--- src/rtl/alu_seq_ctrl.sv ---
// alu_seq_ctrl: ALU op sequencer; single-cycle logic/arith/compare, iterative STEP-bit shifts.
module alu_seq_ctrl #(
  parameter int XLEN = 32,
  parameter int STEP = 1
) (
  input  logic            clk,
  input  logic            rst,
  input  logic            flush,
  input  logic            in_valid,
  output logic            in_ready,
  input  logic [3:0]      in_op,
  input  logic [XLEN-1:0] in_a,
  input  logic [XLEN-1:0] in_b,
  output logic            out_valid,
  input  logic            out_ready,
  output logic [XLEN-1:0] out_result,
  output logic            out_illegal,
  output logic            busy
);
  localparam int SW = $clog2(XLEN);
  localparam logic [1:0] S_IDLE = 2'd0, S_SHIFT = 2'd1, S_DONE = 2'd2;
  localparam logic [SW:0] STEP_W = (SW+1)'(STEP);
  logic [1:0]      r_state;
  logic [XLEN-1:0] r_acc;
  logic [SW:0]     r_cnt;
  logic [1:0]      r_kind;
  logic            r_illegal;
  logic [XLEN-1:0] w_alu;
  logic            w_ill;
  logic            w_is_shift;
  logic [SW:0]     w_shamt;
  logic [SW:0]     w_k;
  logic [XLEN-1:0] w_shifted;
  logic            w_accept;
  assign in_ready    = r_state == S_IDLE;
  assign out_valid   = r_state == S_DONE;
  assign busy        = r_state != S_IDLE;
  assign out_result  = r_acc;
  assign out_illegal = r_illegal;
  assign w_accept    = in_valid & in_ready & ~flush;
  assign w_shamt     = {1'b0, in_b[SW-1:0]};
  assign w_is_shift  = in_op == 4'b0111 || in_op == 4'b1000 || in_op == 4'b1001;
  assign w_k         = r_cnt < STEP_W ? r_cnt : STEP_W;
  // r_kind: 0 SLL, 1 SRL, 2 SRA; SRA keeps the original sign since acc's MSB never changes
  assign w_shifted   = r_kind == 2'd0 ? r_acc << w_k :
                       r_kind == 2'd1 ? r_acc >> w_k :
                       XLEN'($signed(r_acc) >>> w_k);
  always_comb begin
    w_alu = '0;
    w_ill = 1'b0;
    case (in_op)
      4'b0000: w_alu = in_a + in_b;
      4'b0001: w_alu = in_a - in_b;
      4'b0010: w_alu = in_a ^ in_b;
      4'b0011: w_alu = in_a | in_b;
      4'b0100: w_alu = in_a & in_b;
      4'b0101: w_alu = {{(XLEN-1){1'b0}}, $signed(in_a) < $signed(in_b)};
      4'b0110: w_alu = {{(XLEN-1){1'b0}}, in_a < in_b};
      4'b0111, 4'b1000, 4'b1001, 4'b1111: w_alu = in_a;
      default: w_ill = 1'b1;
    endcase
  end
  always_ff @(posedge clk or posedge rst) begin
    if (rst) begin
      r_state   <= S_IDLE;
      r_acc     <= '0;
      r_cnt     <= '0;
      r_kind    <= 2'd0;
      r_illegal <= 1'b0;
    end else if (flush) begin
      r_state <= S_IDLE;
      r_cnt   <= '0;
    end else begin
      case (r_state)
        S_IDLE: if (w_accept) begin
          r_acc     <= w_alu;
          r_illegal <= w_ill;
          r_kind    <= in_op == 4'b0111 ? 2'd0 : in_op == 4'b1000 ? 2'd1 : 2'd2;
          r_cnt     <= w_is_shift ? w_shamt : '0;
          r_state   <= w_is_shift && w_shamt != '0 ? S_SHIFT : S_DONE;
        end
        S_SHIFT: begin
          r_acc <= w_shifted;
          r_cnt <= r_cnt - w_k;
          if (r_cnt == w_k) r_state <= S_DONE;
        end
        S_DONE: if (out_ready) r_state <= S_IDLE;
        default: r_state <= S_IDLE;
      endcase
    end
  end
endmodule

--- config.mk ---
export PLATFORM = asap7
export DESIGN_NAME = alu_seq_ctrl
export DESIGN_NICKNAME = d
export VERILOG_FILES = /design/src/rtl/alu_seq_ctrl.sv
export SDC_FILE = /design/constraint.sdc
export NUM_CORES = 1
export LEC_CHECK = 0
export BUFFER_PORTS_ARGS = -buffer_cell BUFx4_ASAP7_75t_R
export CELL_PAD_IN_SITES_DETAIL_PLACEMENT = 0
export CELL_PAD_IN_SITES_GLOBAL_PLACEMENT = 2
export CORE_MARGIN = 1.5
export CORE_UTILIZATION = 40
export CORNER = TC
export DETAILED_ROUTE_END_ITERATION = 8
export PLACE_DENSITY = 0.94
export SYNTH_ARGS = -nofsm -noshare
export SYNTH_HDL_FRONTEND = slang
export SYNTH_SLANG_ARGS = --single-unit
--- constraint.sdc ---
# times in ps, capacitances in fF
create_clock -name clk -period 960 [get_ports clk]
set_clock_uncertainty 10 [all_clocks]
set_input_delay 192 -clock clk [delete_from_list [all_inputs] [get_ports clk]]
set_output_delay 192 -clock clk [all_outputs]
set_load 5 [all_outputs]
# --- Word-level counts from Yosys, hierarchy flattened ---
# Index checks and enable logic that the tools add are counted.
classes:
  n_addsub: 3
  magnitude_cmp: 3
  n_eq_ne: 18
  shifts: 3
  n_mux: 19
  n_bitwise: 6
  reduce_logical: 16
op_table:
  columns: ["op", "count"]
  rows:
  - ["case mux 32 bit (8 select lines)", 1]
  - ["two-way mux 32 bit", 3]
  - ["< comparator 32 bit", 2]
  - ["case mux 32 bit (2 select lines)", 1]
  - ["adder 32 bit", 1]
  - ["AND 32 bit", 1]
  - ["bitwise OR 32 bit", 1]
  - ["<< shifter 32 x 6 -> 32 bit", 1]
  - ["right shift 32 x 6 -> 32 bit", 1]
  - [">>> shifter 32 x 6 -> 32 bit", 1]
  - ["subtractor 32 bit", 1]
  - ["bitwise XOR 32 bit", 1]
  - ["two-way mux 6 bit", 3]
  - ["equality test 4 x 3 -> 1 bit, second input constant", 4]
  - ["two-way mux 2 bit", 7]
  - ["equality test 4 bit, second input constant", 3]
  - ["case mux 6 bit (2 select lines)", 1]
  - ["OR reduction 11 bit", 1]
  - ["AND reduction 3 bit", 3]
  - ["equality test 4 x 2 -> 1 bit, second input constant", 2]
  - ["equality test 6 bit", 1]
  - ["< comparator 6 x 1 -> 1 bit, second input constant", 1]
  - ["inequality test 3 x 2 -> 1 bit, second input constant", 2]
  - ["case mux 2 bit (3 select lines)", 1]
  - ["19 further kinds", 24]
totals:
  reg_bits: 43
  input_bits: 73
  output_inout_bits: 36
  wordCells: 73

# --- Logic depth before layout (Yosys ltp) ---
# Gate-level depths: netlist (run 1).
logic_depth:
  depth_word: 8
  ltp_mapped: 17
  mapped_depth_nobuf: 16

# --- Worst setup path before layout (run 1) ---
# Ideal clock, no wire load.
synth_timing:
  kind: "input to register"
  startpoint: "input in_a[7]"
  endpoint: "register r_acc[31] (netlist: out_result[31])"
  setup_ps: 8.7
  arrival_ps: 631.6
  required_ps: 941.3
  slack_ps: 309.7
  stages: 16
  n_path_buf: 1
  path_cell_list: "BUFx3 -> XOR2x2 -> NOR2x1 -> AO32x1 -> NAND2x1 -> OA211x2 -> OA21x2 -> OA21x2 -> MAJx2 -> MAJx2 -> FAx1 -> AO221x1 -> AO21x1 -> AO21x1 -> AO22x1 -> OR3x1"
synth_between:
  elab_chain_len: 4
  elab_cells_between_ends: 5
  cone_classes: "2 x add/sub; 3 x mux"
synth_lines:
  columns: ["element", "line_no", "text"]
  rows:
  - ["start, declared", "12", "input logic [XLEN-1:0] in_a,"]
  - ["subtractor 32 bit / adder 32 bit (equally long branches)", "53, 52", null]
  - ["case mux 32 bit (8 select lines) (*)", "51", "case (in_op)"]
  - ["two-way mux 32 bit (*)", "75", "S_IDLE: if (w_accept) begin"]
  - ["case mux 32 bit (2 select lines) (*)", "74", "case (r_state)"]
  - ["end signal, assigned", "76", "r_acc <= w_alu;"]
  - ["end signal, assigned", "83", "r_acc <= w_shifted;"]
  - ["end, declared", "24", "logic [XLEN-1:0] r_acc;"]
# Mark *: on every way between the ends. The rest lies on a longest branch, timed or not. The select of a mux whose other input is x is not followed.
# A chain may end at the register's enable or synchronous reset.

# --- Worst setup path after layout (run 1) ---
layout_timing:
  startpoint: "input in_a[5]"
  endpoint: "register r_acc[31] (netlist: out_result[31])"
# Same word-level chain as after synthesis.

==> run_results.csv, run 1 <==
group,metric,value,unit
timing,min_period_over_period,64.72,%
clock_network,clk_pin_slew_worst_paths,26,ps
clock_network,cts-root-buf,"BUFx4_ASAP7_75t_R",
timing,setup_tns,0,ps
drt,wirelength,3.992,mm
die,die-height,21.33,um
yosys,postSynth.topFlopCell,"DFFASRHQNx1_ASAP7_75t_R",
place,port_buffers,108,
drt,wl_m3,1.859,mm
critical_path,max_stage_delay,41,ps
critical_path,crit_cells,16,
yosys,synthDominantCellAreaShare,12.14,%
grt,gr-total-overflow,0,
clock_network,worstSkewPairLatency,58,ps
clock_network,cts_tree,"built",
finish,p_r_area_growth_vs_syn,8.151,%
grt,vias_in_the_first_global_route,10362,
critical_path,crit_top_cell,"OA21x2_ASAP7_75t_R",
timing,total_count_of_hold_check_failures_in_the_final_report,0,
place,gp_congestion,0.6171,
yosys,yosysUniqueCellTypes,44,
critical_path,worst_r2r_startpoint,"r_state[0]$_DFFE_PP0P_",
yosys,synth_area_leaders,"DFFASRHQNx1_ASAP7_75t_R (12%), AO21x1_ASAP7_75t_R (11%), AND2x2_ASAP7_75t_R (7.0%)",
timing,setup_violations,0,
pwr,post-layout-total-power,334.0,uW
timing,tightestPinTransition,242.7,ps
clock_network,ctsLongestPathBuffers,2,
drt,drt_iter0_drc,384,
drt,drt.antenna.violating_nets,0,
pwr,leakagePower,0.1106,uW
worst_hold_path,timing.hold.worst.class,"register to register",
yosys,synth_largest_area_cell,"DFFASRHQNx1_ASAP7_75t_R",
yosys,syn_inst,1190,
timing,fin_crit,621.3,ps
finish,antenna_cells_inserted,0,
timing,maxClockFrequency,1609,MHz
yosys,syn-mean-instance-area,0.1129,um^2
clock_network,post_cts.resized_instances,0,
finish,design.final.nets,1337,
timing,maxSlewHeadroom,24.15,%
clock_network,postCtsHoldBufs,0,
critical_path,critical_path.endpoint,"out_result[31]$_DFFE_PP0P_",
critical_path,rrSetupSlack,474,ps
pwr,vdd_ir_drop_max,0.0009303,V
drt,remaining_drc_errors,0,
yosys,yosys.area_share.simple,23.60,%
critical_path,cp-end-kind,"register",
grt,gr-usage-all-layers,10.06,%
run,drv.max_cap_violation_count,0,
clock_network,numCtsBuffers,5,
clock_network,number_of_clock_sinks,43,
drt,first_pass_iters,4,
grt,first_pass_grt_wire_length,5.867,mm
yosys,register_bit_count_reported_by_yosys,43,
yosys,ys_async_sr_fraction,100.0,%
run_status,outcome,"complete, no violations",
drt,detailroute.via_count,12074,
timing,hold_worst_slack,45.59,ps
die,die_area,454.8,um^2
pwr,power_density,2299,nW/um^2
grt,grt_start_max_net_pins,46,
critical_path,rr_worst_depth,9,
yosys,xor_xnor_share_of_the_synthesized_area,9.270,%
critical_path,cpLargestDelayFamily,"compound AO/OA/AOI/OAI gates",
timing,setup_repair_after_global_routing_missed_its_margin,"false",
yosys,synth_common_cells,"AO21x1_ASAP7_75t_R (166), INVx1_ASAP7_75t_R (117), AND2x2_ASAP7_75t_R (108)",
critical_path,cp.required,1003,ps
drt,m4RoutedLength,475,um
critical_path,r2r_endpoint,"out_result[30]$_DFFE_PP0P_",
yosys,synth.most_common_cell,"AO21x1_ASAP7_75t_R",
critical_path,crit_arrival,664,ps
clock_network,htree_levels,2,
die,placement_rows,67,
critical_path,crit_path_top_delay_cell,"XOR2x2_ASAP7_75t_R",
yosys,synth_comb_area_leader,"compound AO/OA/AOI/OAI gates",
critical_path,crit_type,"primary input to register",
drt,drt-m2-wl,1.529,mm
timing,timing_max_transition_violations_final,0,
yosys,synth_fa_ha_area_share,4.754,%
die,die_width,21.33,um
place,hpwl,3.134,mm
worst_hold_path,worst_hold_startpoint,"out_result[7]$_DFFE_PP0P_",
die,ios,109,
yosys,synth-compound-area-share,41.04,%
die,core_area,331.2,um^2
yosys,synth_seq_area_share,12.14,%
critical_path,worst-path-max-fanout,11,
drt,route.detailed.vias_per_inst,8.649,
finish,post_route_cells_drive_above_1_share,39.78,%
clock_network,cts_setup_buffers,0,
drt,wire_per_inst,2.860,um
yosys,syn_area,134.3,um^2
critical_path,setup.worst_path.start_class,"primary input",
critical_path,critical_path.cell_chain,"BUFx4 -> XOR2x2 -> OR2x2 -> OR2x2 -> OA21x2 -> OA211x2 -> OA21x2 -> OA21x2 -> MAJx2 -> MAJx2 -> FAx1 -> AO221x1 -> AO21x1 -> AO21x1 -> AO22x1 -> OR3x1",
die,floorplan.initialDensity,40.56,%
critical_path,worstPathBufferInverterCount,1,
yosys,yosysWarningCount,1,
critical_path,critical_path.startpoint,"in_a[5]",
-- state kept, by name (all words and copies together), names as in the netlist --
name / flops
out_illegal: 1
out_result: 32
r_cnt: 6
r_kind: 2
r_state: 2
-- power breakdown --
group | internal [uW] | switching [uW]
Clock | 16.9 | 18.3
Sequential | 55.4 | 11.2
Combinational | 109 | 123
Total | 181 | 153
-- stage by stage --
stage	area, um^2	utilization (%)	setup slack, ps	cells
after floorplan	136.2	-	309.7	1232
after global placement	144.3	43.58	284.0	1388
after detailed placement	144.3	43.58	278.8	1388
after CTS	145.3	43.87	340.0	1396
after global routing	145.3	43.87	329.1	1396
final	145.3	43.87	338.7	1396
-- area by class of cell --
| cell class | instances | area [um^2] |
|---|---|---|
| clock buffer | 7 | 0.8602 |
| clock inverter | 1 | 0.08748 |
| fill | 1750 | 185.9 |
| inverter | 117 | 5.118 |
| multi-input combinational | 938 | 105.7 |
| sequential | 43 | 16.30 |
| tap | 134 | 3.907 |
| tie | 43 | 1.881 |
| timing repair buffer | 113 | 11.46 |
-- cells by family after synthesis --
logic type,count (synthesis)
other,1
AOI/OAI and AO/OA,462
xor gates and xnor gates,77
and+or+nand+nor,352
DFF,43
buffers and inverters,208
adders and majority gates,47
-- worst min-delay path by stage --
stage / endpoint / cells after the start
after global placement: out_result[11]$_DFFE_PP0P_ / 1
after CTS: out_result[7]$_DFFE_PP0P_ / 1
after detailed placement: out_result[7]$_DFFE_PP0P_ / 1
final: out_result[7]$_DFFE_PP0P_ / 1
after floorplan: out_illegal$_DFFE_PP0P_ / 1
after global routing: out_result[7]$_DFFE_PP0P_ / 1
-- routing by layer --
metal  up-vias  share of wire (%)  track usage, %
M7           -               0.20          0.1852
M6           2                  0               0
M5           2                3.0           2.094
M4          93                 12           2.806
M3         857                 47           19.57
M2        6704                 38           24.32
M1        4416                  -               -
-- placed cells by master, fill, tap and decap left out, drive strengths merged --
cell type and n:
OAI22 12, OA211 40, FA 3, AOI22 4
AO222 4, AOI221 8, AO211 5, XNOR2 43
AO22 12, XOR2 34, AND4 19, OR5 1
AO221 61, NAND2 73, AOI211 9, AND2 108
OA22 4, DFFASRHQN 43, OA31 3, BUF 120
OR3 26, OA21 50, TIEHI 43, AOI21 23
OR2 30, OR4 11, AND3 55, OAI21 15
AND5 2, AO32 29, NAND3 2, NOR2 22
INV 118, NOR3 3, AO21 167, AO31 16
MAJ 44
(Power assumes the default switching activity.)
==> run 2, diff against run 1 <==
--- a/config.mk
+++ b/config.mk
@@ -5,14 +5,15 @@
 export SDC_FILE = /design/constraint.sdc
 export NUM_CORES = 1
 export LEC_CHECK = 0
+export ABC_AREA = 1
 export BUFFER_PORTS_ARGS = -buffer_cell BUFx4_ASAP7_75t_R
 export CELL_PAD_IN_SITES_DETAIL_PLACEMENT = 0
 export CELL_PAD_IN_SITES_GLOBAL_PLACEMENT = 2
 export CORE_MARGIN = 1.5
-export CORE_UTILIZATION = 40
+export CORE_UTILIZATION = 38
 export CORNER = TC
 export DETAILED_ROUTE_END_ITERATION = 8
-export PLACE_DENSITY = 0.94
+export PLACE_DENSITY = 0.92
 export SYNTH_ARGS = -nofsm -noshare
 export SYNTH_HDL_FRONTEND = slang
 export SYNTH_SLANG_ARGS = --single-unit
==> constraint.sdc (replaced) <==
# times in ps, capacitances in fF
create_clock -name clk -period 640 [get_ports clk]
set_clock_uncertainty 10 [all_clocks]
set_input_delay 128 -clock clk [delete_from_list [all_inputs] [get_ports clk]]
set_output_delay 128 -clock clk [all_outputs]
set_load 5 [all_outputs]
==> run 2 against run 1 <==
  * Worst hold slack worse by 0.069 ps
  * Critical endpoint is now out_result[0]$_DFFE_PP0P_
  * Largest power group unchanged
  * Synthesized area up 11%
  * Via count is 5.1% higher
  * First-iteration DRC count fell by 58%
==> run_results.csv, run 2 <==
group,metric,value,unit
worst_hold_path,min_delay_worst_endpoint,"out_result[15]$_DFFE_PP0P_",
yosys,xor_xnor_share_of_the_synthesized_area,6.056,%
timing,setup_repair_after_global_routing_missed_its_margin,"false",
die,die-height,22.77,um
finish,antenna_cells_inserted,0,
pwr,p_sw,278.9,uW
grt,first_pass_grt_wire_length,6.503,mm
pwr,post-layout-total-power,520.8,uW
pwr,cell_internal_pwr,241.8,uW
grt,grt_start_max_net_pins,44,
yosys,synth.most_common_cell,"NAND2x1_ASAP7_75t_R",
die,ios,109,
run_status,outcome,"complete, no violations",
place,gp_congestion,0.6045,
drt,drt-m2-wl,1.767,mm
critical_path,rr_worst_depth,10,
clock_network,post_cts.resized_instances,0,
timing,maxSlewHeadroom,32.12,%
finish,final.fill_count,2135,
place,port_buffers,108,
die,floorplan.initialDensity,38.77,%
die,placement_rows,72,
grt,gr-total-overflow,0,
finish,number_of_flip_flops_under_the_largest_register_name,32,
critical_path,crit_type,"primary input to register",
place,hpwl,3.714,mm
die,die_width,22.77,um
grt,global_route.usage.m4,2.357,%
critical_path,worst_r2r_startpoint,"r_cnt[3]$_DFFE_PP0P_",
die,die_area,518.6,um^2
drt,wirelength,4.424,mm
critical_path,setup.worst_path.start_class,"primary input",
finish,utilization,42.19,%
finish,layout.cells.most_common_list,"NAND2x1_ASAP7_75t_R (217), INVx1_ASAP7_75t_R (198), OAI21x1_ASAP7_75t_R (173)",
yosys,synth_fa_ha_area_share,1.119,%
finish,p_r_area_growth_vs_syn,8.813,%
pwr,power.share.combinational,72.2,%
drt,first_pass_iters,4,
yosys,ys_async_sr_fraction,100.0,%
clock_network,clk_pin_slew_worst_paths,28,ps
critical_path,max_stage_delay,57,ps
yosys,synth_seq_area_share,10.97,%
clock_network,postCtsHoldBufs,0,
critical_path,r2r_endpoint,"out_result[21]$_DFFE_PP0P_",
critical_path,critical_path.cell_chain,"BUFx4 -> XOR2x2 -> NOR2x1 -> NAND2x1 -> NOR2x1 -> NAND2x1 -> AOI21x1 -> OAI21x1 -> AO21x1 -> FAx1 -> INVx1 -> AND3x1 -> OR4x1 -> AOI21x1 -> OAI21x1",
critical_path,cp-end-kind,"register",
clock_network,cts_setup_buffers,0,
grt,use_m2,25.13,%
timing,total_count_of_hold_check_failures_in_the_final_report,0,
yosys,synth_area_leaders,"OAI21x1_ASAP7_75t_R (14%), NAND2x1_ASAP7_75t_R (13%), DFFASRHQNx1_ASAP7_75t_R (11%)",
pwr,power_density,3222,nW/um^2
yosys,synth_common_cells,"NAND2x1_ASAP7_75t_R (217), INVx1_ASAP7_75t_R (200), OAI21x1_ASAP7_75t_R (173)",
clock_network,number_of_clock_sinks,43,
drt,detailroute.via_count,12687,
worst_hold_path,timing.hold.worst.class,"register to register",
clock_network,numCtsBuffers,5,
yosys,yosysUniqueCellTypes,43,
yosys,yosysWarningCount,1,
grt,gr-usage-all-layers,10.19,%
yosys,synth-compound-area-share,37.21,%
pwr,switching_share,53.54,%
grt,grt-busiest-layer,"M2",
yosys,register_bit_count_reported_by_yosys,43,
clock_network,htree_levels,2,
yosys,synthDominantCellAreaShare,13.58,%
clock_network,cts-root-buf,"BUFx4_ASAP7_75t_R",
yosys,syn_area,148.6,um^2
yosys,postSynth.topFlopCell,"DFFASRHQNx1_ASAP7_75t_R",
grt,grt_use_m3,20.35,%
critical_path,rrSetupSlack,202,ps
critical_path,cp.required,672,ps
timing,setup_violations,0,
place,dp_worst_setup_slack,125.5,ps
drt,wl_m3,2.120,mm
critical_path,crit_arrival,486,ps
pwr,vdd_ir_drop_max,0.0009767,V
critical_path,crit_path_top_delay_cell,"XOR2x2_ASAP7_75t_R",
clock_network,cts_tree,"built",
pwr,leakagePower,0.1253,uW
timing,setup_tns,0,ps
clock_network,worstSkewPairLatency,60,ps
drt,remaining_drc_errors,0,
finish,leading_cell_type_in_the_layout_fill_and_taps_excluded,"NAND2x1_ASAP7_75t_R",
yosys,syn_inst,1417,
drt,drt_iter0_drc,161,
clock_network,ctsLongestPathBuffers,2,
finish,post_route_cells_drive_above_1_share,25.03,%
timing,maxClockFrequency,2201,MHz
yosys,synth_largest_area_cell,"OAI21x1_ASAP7_75t_R",
yosys,synth_comb_area_leader,"compound AO/OA/AOI/OAI gates",
drt,route.detailed.vias_per_inst,7.615,
finish,design.final.nets,1597,
pwr,seq_power_share,17.8,%
timing,tightestPinTransition,217.2,ps
timing,timing_max_transition_violations_final,0,
yosys,syn-mean-instance-area,0.1048,um^2
timing,fin_worst_setup_slack,185.7,ps
drt,drt.antenna.violating_nets,0,
die,core_area,383.2,um^2
drt,wire_per_inst,2.655,um
drt,m4RoutedLength,454,um
pwr,power_frac_clock,9.9,%
worst_hold_path,worst_hold_startpoint,"out_result[15]$_DFFE_PP0P_",
grt,vias_in_the_first_global_route,11215,
yosys,yosys.area_share.simple,34.20,%
timing,fin_crit,454.3,ps
worst_hold_path,worstHoldPathCells,1,
timing,min_period_over_period,70.98,%
critical_path,worst-path-max-fanout,9,
run,drv.max_cap_violation_count,0,
==> run 2: changes by cell type after synthesis, moves of 23 or more <==
cell	change
BUFx2_ASAP7_75t_R	-32
AO21x1_ASAP7_75t_R	-79
AND2x2_ASAP7_75t_R	-55
INVx1_ASAP7_75t_R	+83
NAND2x1_ASAP7_75t_R	+144
AO221x1_ASAP7_75t_R	-49
OAI21x1_ASAP7_75t_R	+158
MAJx2_ASAP7_75t_R	-36
NAND2x2_ASAP7_75t_R	+23
NOR2x1_ASAP7_75t_R	+112
AOI21x1_ASAP7_75t_R	+90
OA211x2_ASAP7_75t_R	-34
AO32x1_ASAP7_75t_R	-23
==> run 2: power by group through the flow <==
stage,Clock (uW),Combinational (uW),Sequential (uW)
2_1_floorplan,0,297,93.2
3_3_place_gp,0,374,94.5
3_5_place_dp,0,376,94.7
4_1_cts,53.1,377,92.7
5_1_grt,55.1,393,93.5
6_report,51.8,376,92.8
==> run 2: worst max path at each step <==
stage | from | endpoint | slack, ps
2_1_floorplan | in_a[19] | out_result[0]$_DFFE_PP0P_ | 169
3_3_place_gp | in_a[12] | out_result[0]$_DFFE_PP0P_ | 128
3_5_place_dp | in_a[20] | out_result[0]$_DFFE_PP0P_ | 126
4_1_cts | in_a[20] | out_result[0]$_DFFE_PP0P_ | 193
5_1_grt | in_a[20] | out_result[0]$_DFFE_PP0P_ | 177
6_report | in_a[20] | out_result[0]$_DFFE_PP0P_ | 186
==> run 2: cell families after synthesis <==
group                    Yosys count
other                              1
buffers and inverters            279
adder cells (fa/ha/maj)           11
AO/OA/AOI/OAI                    487
AND/OR/NAND/NOR                  540
XOR/XNOR                          56
flip-flops                        43
==> run 2: layout make-up <==
class	count	area (um^2)	share of cell area, %
multi-input combinational	1094	116.7	72.22
sequential	43	16.30	10.08
timing repair buffer	118	11.90	7.360
inverter	216	9.739	6.025
tap	144	4.199	2.598
tie	43	1.881	1.164
clock buffer	6	0.7144	0.4420
clock inverter	2	0.1750	0.1082
==> run 2: layer usage <==
layer / up-vias / part of all wire [%]
M6: 0 / 0
M5: 0 / 1.9
M2: 7025 / 40
M4: 72 / 10
M3: 774 / 48
M1: 4816 / -
M7: - / 0
==> run 2: critical path, delay by kind of cell <==
family,cells,cell delay [ps]
simple gates,6,141
fa+ha+maj,1,20
buf+inv,2,42
xor+xnor,1,57
compound gates,5,93
==> run 2: stage by stage <==
step | hold WS, ps | instances | instance area [um^2]
4_1_cts | 45.51 | 1666 | 161.6
3_5_place_dp | 46.85 | 1658 | 160.8
5_1_grt | 46.82 | 1666 | 161.6
2_1_floorplan | 44.64 | 1459 | 150.4
6_report | 45.52 | 1666 | 161.6
3_3_place_gp | 46.25 | 1658 | 160.8
==> run 3, diff against run 2 <==
--- a/config.mk
+++ b/config.mk
@@ -5,12 +5,12 @@
 export SDC_FILE = /design/constraint.sdc
 export NUM_CORES = 1
 export LEC_CHECK = 0
-export ABC_AREA = 1
+export ABC_AREA = 0
 export BUFFER_PORTS_ARGS = -buffer_cell BUFx4_ASAP7_75t_R
 export CELL_PAD_IN_SITES_DETAIL_PLACEMENT = 0
 export CELL_PAD_IN_SITES_GLOBAL_PLACEMENT = 2
 export CORE_MARGIN = 1.5
-export CORE_UTILIZATION = 38
+export CORE_UTILIZATION = 39
 export CORNER = TC
 export DETAILED_ROUTE_END_ITERATION = 8
 export PLACE_DENSITY = 0.92
==> constraint.sdc (replaced) <==
# times in ps, capacitances in fF
create_clock -name clk -period 458 [get_ports clk]
set_clock_uncertainty 10 [all_clocks]
set_input_delay 91.6 -clock clk [delete_from_list [all_inputs] [get_ports clk]]
set_output_delay 91.6 -clock clk [all_outputs]
set_load 5 [all_outputs]
==> run 3 against run 2 <==
  * Combinational power is 46% higher
  * Register-to-register slack lost 110 ps
  * Largest power group unchanged
  * Final area up 1.6%
  * First-iteration DRC count up 68%
  * Final cell count shrank 4.0%
  * The run now ends with negative setup slack unresolved
  * Critical endpoint is now out_result[31]$_DFFE_PP0P_
  * Sequential power rose by 44%
  * Routed wire length down 8.0%
  * Sequential cell count did not move
  * Die area shrank 10%
  * Sequential share of layout area decreased by 0.16 points
  * Via count grew 0.78%
==> run_results.csv, run 3 (synthesized netlist as in run 1, its figures left out) <==
group,metric,value,unit
finish,leading_cell_type_in_the_layout_fill_and_taps_excluded,"BUFx3_ASAP7_75t_R",
critical_path,rr_worst_depth,6,
finish,number_of_flip_flops_under_the_largest_register_name,32,
grt,grt_start_max_net_pins,44,
worst_hold_path,min_delay_worst_endpoint,"out_result[11]$_DFFE_PP0P_",
die,die-height,21.56,um
pwr,seq_power_share,17.8,%
timing,fin_worst_setup_slack,-17.85,ps
timing,setup_violations,2,
critical_path,max_stage_delay,38,ps
pwr,leakagePower,0.1359,uW
pwr,p_sw,332.9,uW
die,placement_rows,68,
clock_network,worstSkewPairLatency,61,ps
die,core_area,340.1,um^2
critical_path,critical_path.cell_chain,"BUFx4 -> INVx3 -> OA211x2 -> AO211x2 -> OA21x2 -> OA211x2 -> OA21x2 -> OA21x2 -> MAJx2 -> MAJx2 -> FAx1 -> AO221x1 -> AO21x1 -> AO21x1 -> AO22x1 -> OR3x1",
grt,grt_use_m3,20.34,%
run_status,outcome,"complete, but fails checks",
place,placed_instance_area,162.1,um^2
die,die_width,21.56,um
critical_path,worst-path-max-fanout,3,
clock_network,cts-root-buf,"BUFx4_ASAP7_75t_R",
worst_hold_path,timing.hold.worst.class,"register to register",
drt,detailroute.via_count,12786,
drt,first_pass_iters,4,
grt,global_route.usage.m4,2.277,%
run,drv.max_cap_violation_count,0,
die,ios,109,
critical_path,rrSetupSlack,94,ps
clock_network,numCtsBuffers,5,
pwr,vdd_ir_drop_max,0.002179,V
drt,wire_per_inst,2.544,um
timing,maxSlewHeadroom,36.06,%
timing,maxClockFrequency,2101,MHz
grt,use_m2,25.18,%
finish,post_route_cells_drive_above_1_share,48.43,%
timing,timing_max_transition_violations_final,0,
die,die_area,464.7,um^2
grt,gr-total-overflow,0,
finish,layout.cells.most_common_list,"BUFx3_ASAP7_75t_R (200), AO21x1_ASAP7_75t_R (166), INVx1_ASAP7_75t_R (113)",
clock_network,clk_pin_slew_worst_paths,26,ps
finish,stdcell_area,164.2,um^2
clock_network,postCtsHoldBufs,0,
clock_network,number_of_clock_sinks,43,
critical_path,setup.worst_path.start_class,"primary input",
place,gp_congestion,0.6398,
drt,route.detailed.vias_per_inst,7.991,
grt,first_pass_grt_wire_length,6.129,mm
die,floorplan.initialDensity,39.50,%
timing,total_count_of_hold_check_failures_in_the_final_report,0,
critical_path,worst_r2r_startpoint,"r_cnt[3]$_DFFE_PP0P_",
clock_network,ctsLongestPathBuffers,2,
drt,drt.antenna.violating_nets,0,
critical_path,crit_top_cell,"OA21x2_ASAP7_75t_R",
grt,vias_in_the_first_global_route,11358,
drt,wirelength,4.070,mm
critical_path,cp-end-kind,"register",
critical_path,cp.required,504,ps
timing,fin_crit,475.9,ps
pwr,cell_internal_pwr,421.8,uW
timing,min_period_over_period,103.9,%
grt,grt-busiest-layer,"M2",
timing,setup_repair_after_global_routing_missed_its_margin,"true",
worst_hold_path,worstHoldPathCells,1,
pwr,power_frac_clock,9.5,%
clock_network,htree_levels,2,
critical_path,crit_arrival,522,ps
worst_hold_path,worst_hold_startpoint,"out_result[11]$_DFFE_PP0P_",
finish,post_layout_nonfiller_instances,1600,
timing,tightestPinTransition,204.6,ps
place,cell_total_after_placement,1586,
critical_path,crit_path_top_delay_cell,"FAx1_ASAP7_75t_R",
pwr,power_density,4596,nW/um^2
drt,drt_iter0_drc,271,
critical_path,crit_type,"primary input to register",
critical_path,r2r_endpoint,"out_result[6]$_DFFE_PP0P_",
place,port_buffers,108,
clock_network,cts_tree,"built",
drt,remaining_drc_errors,0,
run_status,failing_checks,"negative setup slack",
finish,antenna_cells_inserted,0,
finish,design.final.nets,1539,
grt,gr-usage-all-layers,10.29,%
pwr,power.share.combinational,72.7,%
finish,final.fill_count,1859,
pwr,switching_share,44.10,%
timing,hold_worst_slack,46.14,ps
finish,p_r_area_growth_vs_syn,22.26,%
place,hpwl,3.357,mm
[run 3: stage by stage]
step           power [uW]  setup TNS (ps)  worst slack (ps)  util (%)
4_1_cts             753.9          -17.24            -17.24     48.24
6_report            754.8          -18.01            -17.85     48.29
2_1_floorplan       528.0          -154.0            -84.86         -
5_1_grt             781.5          -25.58            -20.46     48.29
3_3_place_gp        677.2          -302.9            -95.90     47.68
3_5_place_dp        680.2          -315.5            -98.97     47.68
[run 3: how the worst max path moves through the flow]
stage / from / endpoint
finish: in_a[1] / out_result[31]$_DFFE_PP0P_
global route: in_a[6] / out_result[31]$_DFFE_PP0P_
CTS: in_b[5] / out_result[31]$_DFFE_PP0P_
detailed placement: in_b[6] / out_result[31]$_DFFE_PP0P_
global placement: in_b[6] / out_result[31]$_DFFE_PP0P_
floorplan: in_b[5] / out_result[31]$_DFFE_PP0P_
[run 3: power groups by stage]
stage | logic (uW) | clock network (uW) | registers, uW
after global placement | 541 | 0 | 137
after floorplan | 393 | 0 | 135
after global routing | 570 | 75.2 | 136
after detailed placement | 543 | 0 | 137
final | 549 | 71.5 | 134
after CTS | 548 | 72.1 | 134
[run 3: what timing repair did]
item | 4_1_cts | 5_1_grt
setup endpoints to repair | 2 | 2
gates resized for setup | 18 | 3
pin swaps | 16 | 13
setup buffers | 6 | 0
[run 3: area by class of cell]
class | count | area, um^2 | area share [%]
Inverter | 117 | 5.190 | 3.161
Tap cell | 136 | 3.966 | 2.415
Clock inverter | 1 | 0.08748 | 0.05327
Tie cell | 43 | 1.881 | 1.145
Multi-Input combinational cell | 938 | 105.8 | 64.41
Sequential cell | 43 | 16.30 | 9.925
Clock buffer | 7 | 0.7873 | 0.4794
Timing Repair Buffer | 315 | 30.24 | 18.41
[run 3: worst max-delay path: cells and delay by family]
family                   cells  cell delay, ps
AND/OR/NAND/NOR              1              27
adder cells (fa/ha/maj)      3              91
buffers and inverters        2              30
AO/OA/AOI/OAI               10             280
[run 3: metal layers]
metal / part of all wire, % / routed length, um
M5: 3.1 / 126
M7: 0 / 0
M6: 0.025 / 1
M4: 12 / 490
M2: 38 / 1552
M3: 47 / 1899
